===== config.mk =====
export PLATFORM = asap7
export DESIGN_NAME = mult_input_conditioner
export DESIGN_NICKNAME = d
export VERILOG_FILES = /design/src/rtl/mult_io_pkg.sv /design/src/rtl/debounce_bit.sv /design/src/rtl/mult_input_conditioner.sv
export SDC_FILE = /design/constraint.sdc
export NUM_CORES = 1
export LEC_CHECK = 0
export ABC_AREA = 0
export BUFFER_PORTS_ARGS = -buffer_cell BUFx2_ASAP7_75t_R
export CORE_ASPECT_RATIO = 1.25
export CORE_MARGIN = 1.5
export CORE_UTILIZATION = 45
export CORNER = BC
export DETAILED_ROUTE_END_ITERATION = 8
export HOLD_SLACK_MARGIN = 12.0
export MAX_ROUTING_LAYER = M5
export PLACE_DENSITY = 0.65
export SLEW_MARGIN = 10
export SYNTH_ARGS = -nofsm -noshare
export SYNTH_HDL_FRONTEND = slang
export SYNTH_SLANG_ARGS = --single-unit

===== constraint.sdc =====
# times in ps, capacitances in fF
create_clock -name Clk -period 280 [get_ports Clk]
set_clock_uncertainty 15 [all_clocks]
set_input_delay 14 -clock Clk [delete_from_list [all_inputs] [get_ports Clk]]
set_output_delay 14 -clock Clk [all_outputs]
set_load 1 [all_outputs]

===== src/rtl/mult_io_pkg.sv =====
// Shared constants for the multiplier I/O front end.
//   DATA_W           : operand / switch width
//   DEBOUNCE_DEFAULT : debounce length for hardware (10 ms at 50 MHz)
//   SIM_DEBOUNCE     : short debounce length for simulation
package mult_io_pkg;

   localparam int unsigned DATA_W           = 8;
   localparam int unsigned DEBOUNCE_DEFAULT = 500000;
   localparam int unsigned SIM_DEBOUNCE     = 4;

endpackage


===== src/rtl/debounce_bit.sv =====
// Conditions one active-low push-button.
// The raw input is synchronized, then debounced, and a pulse marks each accepted press.
//   clk   : system clock
//   rst   : asynchronous active-high reset
//   btn_n : raw button input, active-low, asynchronous to clk
//   lvl   : debounced pressed level (1 = pressed)
//   pulse : one-cycle pulse in the first cycle lvl reads 1 after a press is accepted
module debounce_bit
   import mult_io_pkg::*;
#(
   parameter int unsigned DEBOUNCE_CYCLES = 4
) (
   input  logic clk,
   input  logic rst,
   input  logic btn_n,
   output logic lvl,
   output logic pulse
);

   localparam int unsigned CNT_W = (DEBOUNCE_CYCLES > 1) ? $clog2(DEBOUNCE_CYCLES) : 1;
   localparam logic [CNT_W-1:0] CNT_MAX = CNT_W'(DEBOUNCE_CYCLES - 1);

   logic             sync1_q, sync1_d;
   logic             sync2_q, sync2_d;
   logic             lvl_q, lvl_d;
   logic             pulse_q, pulse_d;
   logic [CNT_W-1:0] cnt_q, cnt_d;
   logic             pressed;

   // Sync chain, disagreement counter and level/pulse update
   always_comb begin
      sync1_d = btn_n;
      sync2_d = sync1_q;
      pressed = ~sync2_q;
      lvl_d   = lvl_q;
      pulse_d = 1'b0;
      cnt_d   = '0;
      if (pressed != lvl_q) begin
         if (cnt_q == CNT_MAX) begin
            lvl_d   = ~lvl_q;
            // Only the 0->1 toggle produces a pulse
            pulse_d = ~lvl_q;
         end else begin
            cnt_d = cnt_q + CNT_W'(1);
         end
      end
   end

   // Chain resets to released (1); debounce state resets to 0
   always_ff @(posedge clk or posedge rst) begin
      if (rst) begin
         sync1_q <= 1'b1;
         sync2_q <= 1'b1;
         lvl_q   <= 1'b0;
         pulse_q <= 1'b0;
         cnt_q   <= '0;
      end else begin
         sync1_q <= sync1_d;
         sync2_q <= sync2_d;
         lvl_q   <= lvl_d;
         pulse_q <= pulse_d;
         cnt_q   <= cnt_d;
      end
   end

   assign lvl   = lvl_q;
   assign pulse = pulse_q;

endmodule


===== src/rtl/mult_input_conditioner.sv =====
// Front-end conditioning for the add-shift multiplier control unit.
// Debounces both command buttons and synchronizes the operand switches.
// It also issues a Busy-gated Execute request and snapshots the switches for register B.
//   Clk, Reset         : clock, asynchronous active-high reset
//   ClearA_LoadB_n     : raw button, active-low
//   Execute_n          : raw button, active-low
//   Switches           : raw operand switches
//   Busy               : control unit is running a multiply
//   ClearA_LoadB_Lvl   : debounced pressed level
//   ClearA_LoadB_Pulse : one-cycle pulse on accepted press
//   Execute_Lvl        : debounced pressed level
//   Execute_Req        : one-cycle start request
//   Sw_S               : synchronized switches
//   Sw_Snap            : Sw_S captured on ClearA_LoadB_Pulse
module mult_input_conditioner
   import mult_io_pkg::*;
#(
   parameter int unsigned DEBOUNCE_CYCLES = DEBOUNCE_DEFAULT,
   parameter int unsigned DATA_W          = mult_io_pkg::DATA_W
) (
   input  logic              Clk,
   input  logic              Reset,
   input  logic              ClearA_LoadB_n,
   input  logic              Execute_n,
   input  logic [DATA_W-1:0] Switches,
   input  logic              Busy,
   output logic              ClearA_LoadB_Lvl,
   output logic              ClearA_LoadB_Pulse,
   output logic              Execute_Lvl,
   output logic              Execute_Req,
   output logic [DATA_W-1:0] Sw_S,
   output logic [DATA_W-1:0] Sw_Snap
);

   logic              clr_lvl, clr_pulse;
   logic              exe_lvl, exe_pulse;
   logic [DATA_W-1:0] sw_s1_q, sw_s1_d;
   logic [DATA_W-1:0] sw_s2_q, sw_s2_d;
   logic [DATA_W-1:0] snap_q, snap_d;
   logic              pending_q, pending_d;
   logic              req_q, req_d;

   debounce_bit #(.DEBOUNCE_CYCLES(DEBOUNCE_CYCLES)) u_clr_db (
      .clk   (Clk),
      .rst   (Reset),
      .btn_n (ClearA_LoadB_n),
      .lvl   (clr_lvl),
      .pulse (clr_pulse)
   );

   debounce_bit #(.DEBOUNCE_CYCLES(DEBOUNCE_CYCLES)) u_exe_db (
      .clk   (Clk),
      .rst   (Reset),
      .btn_n (Execute_n),
      .lvl   (exe_lvl),
      .pulse (exe_pulse)
   );

   // Switch sync, snapshot and Execute pending/request
   always_comb begin
      sw_s1_d   = Switches;
      sw_s2_d   = sw_s1_q;
      snap_d    = snap_q;
      pending_d = pending_q;
      req_d     = 1'b0;
      if (clr_pulse) begin
         // ClearA_LoadB cancels any pending or simultaneous Execute
         snap_d    = sw_s2_q;
         pending_d = 1'b0;
      end else if ((pending_q || exe_pulse) && !Busy) begin
         // A fresh pulse with Busy low issues in the same edge that would set pending
         req_d     = 1'b1;
         pending_d = 1'b0;
      end else begin
         pending_d = pending_q | exe_pulse;
      end
   end

   always_ff @(posedge Clk or posedge Reset) begin
      if (Reset) begin
         sw_s1_q   <= '0;
         sw_s2_q   <= '0;
         snap_q    <= '0;
         pending_q <= 1'b0;
         req_q     <= 1'b0;
      end else begin
         sw_s1_q   <= sw_s1_d;
         sw_s2_q   <= sw_s2_d;
         snap_q    <= snap_d;
         pending_q <= pending_d;
         req_q     <= req_d;
      end
   end

   assign ClearA_LoadB_Lvl   = clr_lvl;
   assign ClearA_LoadB_Pulse = clr_pulse;
   assign Execute_Lvl        = exe_lvl;
   assign Execute_Req        = req_q;
   assign Sw_S               = sw_s2_q;
   assign Sw_Snap            = snap_q;

endmodule


== Word-level counts from Yosys, hierarchy flattened ==
Index checks and enable logic that the tools add are counted.

* Reductions and logical operators: 5
* $add $sub $neg: 2
* Equality and inequality tests: 4
* Bitwise gates (word level): 5
* Mux-type cells: 12

{| class="wikitable"
|+ Operators by type and width
! cell !! number
|-
| $mux 19 || 4
|-
| $add 19x1->19 const B || 2
|-
| $eq 19x19->1 const B || 2
|-
| $mux 1 || 8
|-
| $not 1->1 || 4
|-
| $reduce_and 2->1 || 2
|-
| $ne 1x1->1 || 2
|-
| $logic_and 1x1->1 || 1
|-
| $logic_not 1->1 || 1
|-
| $logic_or 1x1->1 || 1
|-
| $or 1x1->1 || 1
|}

* Output and inout port bits: 20
* Input port bits: 13
* Flip-flop bits (word level): 72

== Longest topological paths before layout ==
Gate-level depths: netlist of run 1.

* Depth in word-level cells: 4
* Mapped depth: 6
* Mapped depth without buffers: 5

== Cells and area by module ==
Synthesis of run 1 repeated with hierarchy kept, for this count alone.

* Cell total of the unflattened synthesis: 284
* Area total of the unflattened synthesis: 47.210 um^2

{| class="wikitable"
|+ Modules (own cells, without submodules)
! module !! times used !! cells each !! area an instance (um^2)
|-
| debounce_bit || 2 || 104 || 17.000
|-
| mult_input_conditioner || 1 || 76 || 13.209
|}

== Worst setup path after synthesis of run 1 ==
No wires, ideal clock.

* Path kind: register to register
* From: register u_clr_db.cnt_q[0]
* To: register u_clr_db.cnt_q[15]
* Cell stages (with the launch flop): 7
* Path buffers: 1
* Arrival: 210.6 ps
* Setup time: 14.8 ps
* Slack: 39.6 ps
* Data required time: 250.2 ps
* Cell sequence: DFFASRHQNx1 -> OR5x1 -> BUFx3 -> OR5x1 -> OR4x2 -> OAI21x1 -> AND3x2

* Word-level cells in the longest chain between the ends: 3
* Elaborated cells on any way between the ends: 4
* Those cells by class: 1 x add/sub; 1 x eq/ne; 2 x mux

{| class="wikitable"
|+ RTL lines
! what !! line !! source
|-
| from (decl) || debounce_bit.sv:27 || <nowiki>logic [CNT_W-1:0] cnt_q, cnt_d;</nowiki>
|-
| from (signal assigned) || debounce_bit.sv:62 || <nowiki>cnt_q <= cnt_d;</nowiki>
|-
| $add 19x1->19 or $eq 19x19->1 (tied branches) || debounce_bit.sv:44, debounce_bit.sv:39 ||
|-
| $mux 19 * || debounce_bit.sv:39 || <nowiki>if (cnt_q == CNT_MAX) begin</nowiki>
|-
| $mux 19 * || debounce_bit.sv:38 || <nowiki>if (pressed != lvl_q) begin</nowiki>
|-
| net u_clr_db.cnt_d[15] || debounce_bit.sv:27 ||
|}

The timed path passes the listed nets; every way through them passes the cells marked *.
A chain may end at the register's enable or synchronous reset.

== Final worst setup path of run 1 ==
Same ends and word-level chain as after synthesis.

==> metrics.yaml, run 1 <==
synth:
  async_flop_share_pct: 100.0
  synthFlopType: "DFFASRHQNx1"
  synthTopCellsByArea: "DFFASRHQNx1, NAND2x1, AND3x1"
  synth_cell_types: 24
  avgSynthCellArea_um2: 0.1626
  synth_top_cell_by_area: "DFFASRHQNx1"
  ys_seq_area_share_pct: 61.28
  netlist_instances: 274
  syn-cell-area_um2: 44.54
  ys_ff_latch: 72
  synth_top_area_share_pct: 61.28
  post-synth-top-count-cell: "DFFASRHQNx1"
  synth_commonest_cells: "DFFASRHQNx1, INVx1, NAND2x1"
  yosysWarnings: 1
global_routing:
  grt_max_degree: 35
  grt_pass1_wl_um: 1361
  grt.total_usage_pct: 8.239
  gr-total-overflow: 0
  grt_pass1_vias: 3026
clock_tree:
  cts_buffer_depth: 2
  clk_latency_ps: 48
  cts_tree: "done"
  cts_sinks: 72
  cts_buffers: 9
  htree_levels: 3
  cts-root-buf: "BUFx4"
  cts_hold_buf: 73
  clk_pin_slew_worst_paths_ps: 20
  cts_setup_buffers: 0
  cts_resized: 0
place:
  portBuffers: 32
  placed_cell_area_um2: 52.20
  post-dp-hpwl_um: 513.2
  gp_congestion: 0.5465
timing:
  drv_slew: 0
  grt_setup_unrepaired: "false"
  period_share_pct: 88.35
  finalSetupViolations: 0
  final-hold-violation-count: 0
  relSlewSlack_pct: 62.08
  fin_tns_setup_ps: 0
  whs_ps: 13.75
  finalCriticalPeriod_ps: 247.4
  tightest_slew_ps: 121.3
  fmax_mhz: 4042
critical_path:
  cp-start-kind: "flip-flop"
  r2r_slack_ps: 33
  cp_max_fo: 5
  ff2ff_path_depth: 5
  path_class: "reg2reg"
  worstReg2RegStart: "u_clr_db.cnt_q[0]$_DFF_PP0_"
  cp-end-kind: "flip-flop"
  cp_data_arrival_time_ps: 266
  required_ps: 298
  r2r_end: "u_clr_db.cnt_q[15]$_DFF_PP0_"
floorplanning:
  start_util_pct: 46.57
  coreArea_um2: 95.64
  io_pins: 33
  die-width_um: 11.90
  rows: 40
  die_height_um: 14.12
  dieArea_um2: 168.0
worst_hold_path:
  worst_hold_path.endpoint: "Sw_S[1]$_DFF_PP0_"
  min_path_type: "reg2reg"
  worstHoldPathCells: 1
  min-delay-start: "sw_s1_q[1]$_DFF_PP0_"
run_status:
  status: "complete, no violations"
job:
  cap_violations: 0
drt:
  first_pass_iters: 4
  drtIter0Drc: 84
  routed_via_density: 5.625
  vias: 3049
  routedWlPerCell_um: 1.478
  wl_um: 801
  drc_errors: 0
  ant_nets: 0
final_layout:
  final_area_um2: 59.18
  final_nets: 471
  diodes: 0
  drive_above_1_share_pct: 35.71
  syn2layout_area_growth_pct: 32.86
pwr:
  ir_drop_v: 0.003793
  p_leak_nw: 25.89
  powerDensity_nw_per_um2: 9840
  p_total_w: 0.0005824
==> worst max-delay path by stage <==
stage | cells after the start | end | start | slack [ps]
after CTS | 5 | u_clr_db.cnt_q[15]$_DFF_PP0_ | u_clr_db.cnt_q[0]$_DFF_PP0_ | 35
final | 5 | u_clr_db.cnt_q[15]$_DFF_PP0_ | u_clr_db.cnt_q[0]$_DFF_PP0_ | 33
after global routing | 5 | u_clr_db.cnt_q[15]$_DFF_PP0_ | u_clr_db.cnt_q[0]$_DFF_PP0_ | 28
after global placement | 5 | u_clr_db.cnt_q[15]$_DFF_PP0_ | u_clr_db.cnt_q[0]$_DFF_PP0_ | 41
after floorplan | 6 | u_clr_db.cnt_q[15]$_DFF_PP0_ | u_clr_db.cnt_q[0]$_DFF_PP0_ | 40
after detailed placement | 5 | u_clr_db.cnt_q[15]$_DFF_PP0_ | u_clr_db.cnt_q[0]$_DFF_PP0_ | 39
==> cell usage in the layout (no fill, tap or decap), types with 9 or more instances in the layout <==
master	instances
BUFx2	105
DFFASRHQNx1	72
TIEHIx1	72
INVx1	42
NAND2x1	36
AND3x1	34
OR3x1	16
OA21x2	10
BUFx4	9
==> layer usage <==
layer  wire length, um  vias up  track usage (%)
M1                   -     1184                -
M2                 271     1700            12.34
M3                 447      134            13.86
M4                  55       31            2.334
M5                  26        0            2.158
M6                   0        0                -
M7                   0        -                -
==> cell families after synthesis <==
kind of cell / count (synthesis) / synth area share [%]
AND/OR/NAND/NOR: 127 / 26.25
flip-flops: 72 / 61.28
other: 1 / 0.09820
XOR/XNOR: 9 / 3.273
AO/OA/AOI/OAI: 16 / 3.863
buffers and inverters: 49 / 5.237
==> registers in the layout, indices dropped and copies added (netlist names), 8 cells and up <==
register and count:
u_exe_db.cnt_q 19, Sw_Snap 8, Sw_S 8, u_clr_db.cnt_q 19, sw_s1_q 8
==> power breakdown <==
part / switching [W] / internal [W]
Sequential: 0.00000576 / 0.000247
Combinational: 0.0000322 / 0.0000292
Clock: 0.000142 / 0.000125
==> area by class of cell <==
class | count | area, um^2
fill | 493 | 36.46
inverter | 43 | 1.895
sequential | 72 | 27.29
tie | 72 | 3.149
multi-input combinational | 152 | 14.87
timing repair buffer | 108 | 7.975
clock inverter | 4 | 0.3353
tap | 80 | 2.333
clock buffer | 11 | 1.327
==> metrics by stage <==
stage / instances / util [%] / setup WS (ps)
final: 542 / 61.88 / 32.62
after global placement: 454 / 54.57 / 41.31
after CTS: 542 / 61.88 / 34.57
after floorplan: 345 / - / 39.61
after global routing: 542 / 61.88 / 27.81
after detailed placement: 454 / 54.57 / 39.10
==> worst max-delay path: stages (launching register included) <==
cell and delay (ps):
DFFASRHQNx1 56, OR5x1 43, OR5x1 46, OR4x2 40, OAI21x1 11, AND3x2 21
No activity file was read; power rests on OpenSTA's default activity.
==> inputs of run 2 (changes only) <==
--- a/config.mk
+++ b/config.mk
@@ -7,14 +7,16 @@
 export LEC_CHECK = 0
 export ABC_AREA = 0
 export BUFFER_PORTS_ARGS = -buffer_cell BUFx2_ASAP7_75t_R
+export CELL_PAD_IN_SITES_DETAIL_PLACEMENT = 2
+export CELL_PAD_IN_SITES_GLOBAL_PLACEMENT = 2
 export CORE_ASPECT_RATIO = 1.25
 export CORE_MARGIN = 1.5
-export CORE_UTILIZATION = 45
+export CORE_UTILIZATION = 41
 export CORNER = BC
 export DETAILED_ROUTE_END_ITERATION = 8
 export HOLD_SLACK_MARGIN = 12.0
 export MAX_ROUTING_LAYER = M5
-export PLACE_DENSITY = 0.65
+export PLACE_DENSITY_LB_ADDON = 0.1
 export SLEW_MARGIN = 10
 export SYNTH_ARGS = -nofsm -noshare
 export SYNTH_HDL_FRONTEND = slang
==> metrics.yaml, run 2 (synthesized netlist as in run 1, its figures left out) <==
pwr:
  ir_drop_v: 0.003567  # was 0.003793 V
  pwr-share-clk_pct: 44.5  # was 46.0%
  p_comb_share_pct: 11.5  # was 10.5%
  p_int_w: 0.0003722  # was 0.0004021 W
  seqPwrFrac_pct: 44.0  # was 43.5%
  switching_share_pct: 35.40  # was 30.95%
  powerDensity_nw_per_um2: 9746  # was 9840 nW/um^2
  p_switching_w: 0.0002040  # was 0.0001802 W
  p_leak_nw: 25.59  # was 25.89 nW
critical_path:
  r2r_slack_ps: 16  # was 33 ps
  path_class: "reg2reg"  # unchanged
  worstReg2RegStart: "u_clr_db.cnt_q[1]$_DFF_PP0_"  # was u_clr_db.cnt_q[0]$_DFF_PP0_
  cp_data_arrival_time_ps: 282  # was 266 ps
  cp-start-kind: "flip-flop"  # unchanged
  required_ps: 298  # about the same
  cp-end-kind: "flip-flop"  # unchanged
  path_common_cell: "OR5x1"  # unchanged
  critPathBufInv: 0  # unchanged
  crit_path_cell_trace: "OR5x1 -> OR5x1 -> OR4x2 -> OAI21x1 -> AND3x2"  # unchanged
  ff2ff_path_depth: 5  # unchanged
  crit_family: "simple AND/OR/NAND/NOR gates"  # unchanged
  cp_max_fo: 8  # was 5
  cp_slowest_cell: "DFFASRHQNx1"  # unchanged
  r2r_end: "u_clr_db.cnt_q[15]$_DFF_PP0_"  # unchanged
  slowest_delay_ps: 56  # about the same
clock_tree:
  cts-root-buf: "BUFx4"  # unchanged
  htree_levels: 3  # unchanged
  cts_tree: "done"  # unchanged
  clk_pin_slew_worst_paths_ps: 21  # was 20 ps
  cts_buffers: 9  # unchanged
  cts_resized: 0  # unchanged
  cts_sinks: 72  # unchanged
  cts_buffer_depth: 2  # unchanged
  clk_latency_ps: 49  # was 48 ps
floorplanning:
  start_util_pct: 42.29  # was 46.57%
  die-width_um: 12.32  # was 11.90 um
  dieArea_um2: 180.6  # was 168.0 um^2
  io_pins: 33  # unchanged
  die_height_um: 14.65  # was 14.12 um
  rows: 42  # was 40
  coreArea_um2: 105.3  # was 95.64 um^2
timing:
  finalSetupViolations: 0  # unchanged
  relSlewSlack_pct: 58.86  # was 62.08%
  fmax_mhz: 3792  # was 4042 MHz
  tightest_slew_ps: 131.6  # was 121.3 ps
  drv_slew: 0  # unchanged
  grt_setup_unrepaired: "false"  # unchanged
  period_share_pct: 94.18  # was 88.35%
  final-hold-violation-count: 0  # unchanged
  finalCriticalPeriod_ps: 263.7  # was 247.4 ps
  fin_tns_setup_ps: 0  # unchanged
drt:
  vias: 3295  # was 3,049
  wl_um: 1286  # was 801 um
  routedWlPerCell_um: 2.351  # was 1.478 um
  drc_errors: 0  # unchanged
  first_pass_iters: 4  # unchanged
  drtIter0Drc: 86  # was 84
  ant_nets: 0  # unchanged
  routed_via_density: 6.024  # was 5.625
job:
  cap_violations: 0  # unchanged
final_layout:
  layout_common_cells: "BUFx2, DFFASRHQNx1, TIEHIx1"  # unchanged
  drive_above_1_share_pct: 35.85  # was 35.71%
  final_nets: 471  # unchanged
  syn2layout_area_growth_pct: 32.73  # was 32.86%
  diodes: 0  # unchanged
  final.fill_count: 740  # was 493
  final_common_cell: "BUFx2"  # unchanged
  top_regs: "u_clr_db.cnt_q (19), u_exe_db.cnt_q (19)"  # unchanged
  fin_util_pct: 56.13  # was 61.88%
place:
  portBuffers: 32  # unchanged
  post-dp-hpwl_um: 613.5  # was 513.2 um
  gp_congestion: 0.5412  # was 0.5465
global_routing:
  grt_pass1_vias: 3411  # was 3,026
  grt_pass1_wl_um: 1972  # was 1361 um
  grt_max_degree: 28  # was 35
  gr-total-overflow: 0  # unchanged
  grt.total_usage_pct: 11.80  # was 8.239%
run_status:
  status: "complete, no violations"  # unchanged
worst_hold_path:
  min_path_type: "in2async"  # was reg2reg
run 2: power groups by stage:
stage               logic (W)  registers [W]  clock network [W]
finish              0.0000660       0.000254           0.000257
global route        0.0000694       0.000254           0.000270
CTS                 0.0000615       0.000253           0.000250
detailed placement  0.0000400       0.000260                  0
global placement    0.0000397       0.000259                  0
floorplan           0.0000289       0.000260                  0
run 2: layout make-up:
class | count | area, um^2 | share of cell area, %
Sequential cell | 72 | 27.29 | 46.17
Multi-Input combinational cell | 152 | 14.87 | 25.15
Timing Repair Buffer | 108 | 7.932 | 13.42
Tie cell | 72 | 3.149 | 5.327
Tap cell | 84 | 2.449 | 4.143
Inverter | 43 | 1.895 | 3.206
Clock buffer | 10 | 0.9914 | 1.677
Clock inverter | 6 | 0.5395 | 0.9125
run 2: worst max path at each step:
stage               slack, ps                      endpoint  cells past startpoint                         from
finish                     16  u_clr_db.cnt_q[15]$_DFF_PP0_                      5  u_clr_db.cnt_q[1]$_DFF_PP0_
global route               12  u_clr_db.cnt_q[15]$_DFF_PP0_                      5  u_clr_db.cnt_q[1]$_DFF_PP0_
CTS                        26  u_clr_db.cnt_q[15]$_DFF_PP0_                      5  u_clr_db.cnt_q[1]$_DFF_PP0_
detailed placement         29  u_clr_db.cnt_q[15]$_DFF_PP0_                      5  u_clr_db.cnt_q[1]$_DFF_PP0_
global placement           34  u_clr_db.cnt_q[15]$_DFF_PP0_                      5  u_clr_db.cnt_q[1]$_DFF_PP0_
floorplan                  40  u_clr_db.cnt_q[15]$_DFF_PP0_                      6  u_clr_db.cnt_q[0]$_DFF_PP0_
run 2: timing repair:
item,in CTS,in global routing
hold endpoints to repair,43,0
setup buffers,0,0
hold buffers,72,0
run 2: worst register-to-register path: stages (launching register included):
cell and delay [ps]:
DFFASRHQNx1 56, OR5x1 55, OR5x1 51, OR4x2 40, OAI21x1 11, AND3x2 21
run 2: metal layers:
layer,GRT usage [%],vias to the layer above,wire length [um]
M3,22.78,160,783
M5,3.143,0,56
M1,-,1185,-
M2,15.12,1909,382
M7,-,-,0
M6,-,0,0
M4,2.239,41,64
run 2: stage by stage:
step / instances / total power (W) / hold WS (ps) / setup slack, ps / cell area (um^2)
after global placement: 459 / 0.0002992 / 0.05560 / 33.89 / 52.34
after CTS: 547 / 0.0005642 / 13.17 / 25.70 / 59.12
after floorplan: 345 / 0.0002889 / -10.97 / 39.61 / 47.65
after global routing: 547 / 0.0005927 / 16.62 / 12.16 / 59.12
after detailed placement: 459 / 0.0002999 / 0.1412 / 29.34 / 52.34
final: 547 / 0.0005762 / 16.45 / 16.30 / 59.12
==> inputs of run 3 (changes only) <==
--- a/config.mk
+++ b/config.mk
@@ -16,7 +16,7 @@
 export DETAILED_ROUTE_END_ITERATION = 8
 export HOLD_SLACK_MARGIN = 12.0
 export MAX_ROUTING_LAYER = M5
-export PLACE_DENSITY_LB_ADDON = 0.1
+export PLACE_DENSITY = 0.83
 export SLEW_MARGIN = 10
 export SYNTH_ARGS = -nofsm -noshare
 export SYNTH_HDL_FRONTEND = slang
==> metrics.yaml, run 3 (synthesized netlist as in run 1, its figures left out) <==
drt:
  wl_m4_um: 67  # was 64 um
  drc_errors: 0  # unchanged
  ant_nets: 0  # unchanged
  drtIter0Drc: 67  # was 86
  wl_um: 1352  # was 1286 um
  vias: 3345  # was 3,295
  drt-m2-wl_um: 392  # was 382 um
  wl_m3_um: 835  # was 783 um
  routed_via_density: 6.149  # was 6.024
  routedWlPerCell_um: 2.485  # was 2.351 um
  first_pass_iters: 2  # was 4
  top_layer: "M5"  # unchanged
final_layout:
  final_common_cell: "BUFx2"  # unchanged
  fin_util_pct: 55.98  # was 56.13%
  final_area_um2: 58.96  # was 59.12 um^2
  syn2layout_area_growth_pct: 32.37  # was 32.73%
  final_nets: 470  # was 471
  drive_above_1_share_pct: 35.43  # was 35.85%
  diodes: 0  # unchanged
  final.fill_count: 724  # was 740
  top_regs: "u_clr_db.cnt_q (19), u_exe_db.cnt_q (19)"  # unchanged
  layout_common_cells: "BUFx2, DFFASRHQNx1, TIEHIx1"  # unchanged
  stdcell_count: 544  # was 547
clock_tree:
  cts_buffers: 9  # unchanged
  clk_pin_slew_worst_paths_ps: 20  # was 21 ps
  cts-root-buf: "BUFx4"  # unchanged
  cts_buffer_depth: 2  # unchanged
  clk_latency_ps: 48  # was 49 ps
  cts_tree: "done"  # unchanged
  cts_resized: 0  # unchanged
  htree_levels: 3  # unchanged
  cts_sinks: 72  # unchanged
worst_hold_path:
  min-delay-start: "u_clr_db.sync1_q$_DFF_PP1_"
  min_path_type: "reg2reg"  # was in2async
place:
  post-dp-hpwl_um: 608.8  # was 613.5 um
  placed_cell_area_um2: 52.31  # was 52.34 um^2
  portBuffers: 32  # unchanged
  dp_cells: 458  # was 459
  gp_congestion: 0.5440  # was 0.5412
floorplanning:
  dieArea_um2: 180.6  # unchanged
  start_util_pct: 42.29  # unchanged
  io_pins: 33  # unchanged
  coreArea_um2: 105.3  # unchanged
  die-width_um: 12.32  # unchanged
  rows: 42  # unchanged
  die_height_um: 14.65  # unchanged
critical_path:
  cp_data_arrival_time_ps: 270  # was 282 ps
  cp-start-kind: "flip-flop"  # unchanged
  slowest_delay_ps: 57  # was 56 ps
  startpoint: "u_clr_db.cnt_q[0]$_DFF_PP0_"  # was u_clr_db.cnt_q[1]$_DFF_PP0_
  path_class: "reg2reg"  # unchanged
  cp_slowest_cell: "DFFASRHQNx1"  # unchanged
  cp_max_fo: 5  # was 8
  required_ps: 298  # about the same
  path_common_cell: "OR5x1"  # unchanged
  worstReg2RegStart: "u_clr_db.cnt_q[0]$_DFF_PP0_"  # was u_clr_db.cnt_q[1]$_DFF_PP0_
  cp-end-kind: "flip-flop"  # unchanged
  crit_path_cell_trace: "OR5x1 -> OR5x1 -> OR4x2 -> OAI21x1 -> AND3x2"  # unchanged
timing:
  fin_tns_setup_ps: 0  # unchanged
  tightest_slew_ps: 127.8  # was 131.6 ps
  drv_slew: 0  # unchanged
  final-hold-violation-count: 0  # unchanged
  finalSetupViolations: 0  # unchanged
  finalCriticalPeriod_ps: 251.4  # was 263.7 ps
  relSlewSlack_pct: 60.05  # was 58.86%
  whs_ps: 14.84  # was 16.45 ps
  grt_setup_unrepaired: "false"  # unchanged
  period_share_pct: 89.78  # was 94.18%
  fmax_mhz: 3978  # was 3792 MHz
global_routing:
  grt_max_degree: 36  # was 28
  grt.total_usage_pct: 12.30  # was 11.80%
  grt_pass1_vias: 3320  # was 3,411
  gr-total-overflow: 0  # unchanged
  grt_pass1_wl_um: 2026  # was 1972 um
run_status:
  status: "complete, no violations"  # unchanged
pwr:
  p_leak_nw: 25.58  # was 25.59 nW
  ir_drop_v: 0.003179  # was 0.003567 V
  powerDensity_nw_per_um2: 9706  # was 9746 nW/um^2
job:
  cap_violations: 0  # unchanged
-- run 3: cell count changes in the layout (fill, tap and decap cells not counted) --
cell,before,now
INVx3,1,2
BUFx3,4,2
INVx5,2,0
BUFx6f,0,1
INVx4,3,1
BUFx8,0,1
-- run 3: power by group --
group | switching, W | internal [W] | leakage [nW] | total [W]
combinational | 0.0000367 | 0.0000290 | 16.9 | 0.0000657
clock | 0.000149 | 0.000103 | 1.04 | 0.000252
sequential | 0.00000725 | 0.000247 | 7.59 | 0.000255
total | 0.000193 | 0.000380 | 25.6 | 0.000572
-- run 3: final cells by class --
type                       instances  area [um^2]  area share (%)
timing repair buffer             107        7.902           13.40
tie                               72        3.149           5.341
inverter                          43        1.895           3.215
tap                               84        2.449           4.154
sequential                        72        27.29           46.29
clock inverter                     3       0.2333          0.3956
multi-input combinational        152        14.87           25.22
clock buffer                      11        1.166           1.978
-- run 3: timing repair --
| action | CTS | global route |
|---|---|---|
| setup buffers | 0 | 0 |
| hold buffers | 72 | 0 |
| hold endpoints to repair | 54 | 0 |
-- run 3: final timing paths --
| kind | end | slack [ps] | cells past startpoint |
|---|---|---|---|
| hold / removal | u_clr_db.sync2_q$_DFF_PP1_ | 15 | 1 |
| setup / recovery | u_clr_db.cnt_q[15]$_DFF_PP0_ | 29 | 5 |
| setup reg to reg | u_clr_db.cnt_q[15]$_DFF_PP0_ | 29 | 5 |
| min in group asynchronous | u_clr_db.cnt_q[12]$_DFF_PP0_ | 22 | 7 |
| hold reg to reg | u_clr_db.sync2_q$_DFF_PP1_ | 15 | 1 |
| max in group asynchronous | u_clr_db.cnt_q[16]$_DFF_PP0_ | 148 | 8 |
-- run 3: layer usage --
metal	GRT usage (%)	vias up
M1	-	1181
M6	-	0
M2	15.33	1948
M7	-	-
M5	3.731	0
M4	1.951	40
M3	24.06	176
-- run 3: critical path: cells and delay by family (launching register included) --
kind,cells,cell delay [ps]
flip-flops,1,57
AO/OA/AOI/OAI,1,11
AND/OR/NAND/NOR,4,153
-- run 3: metrics by stage --
| stage | power (W) | worst slack, ps |
|---|---|---|
| after floorplan | 0.0002889 | 39.61 |
| after global placement | 0.0002989 | 43.11 |
| after detailed placement | 0.0002994 | 40.43 |
| after CTS | 0.0005534 | 37.27 |
| after global routing | 0.0005876 | 24.74 |
| final | 0.0005723 | 28.61 |
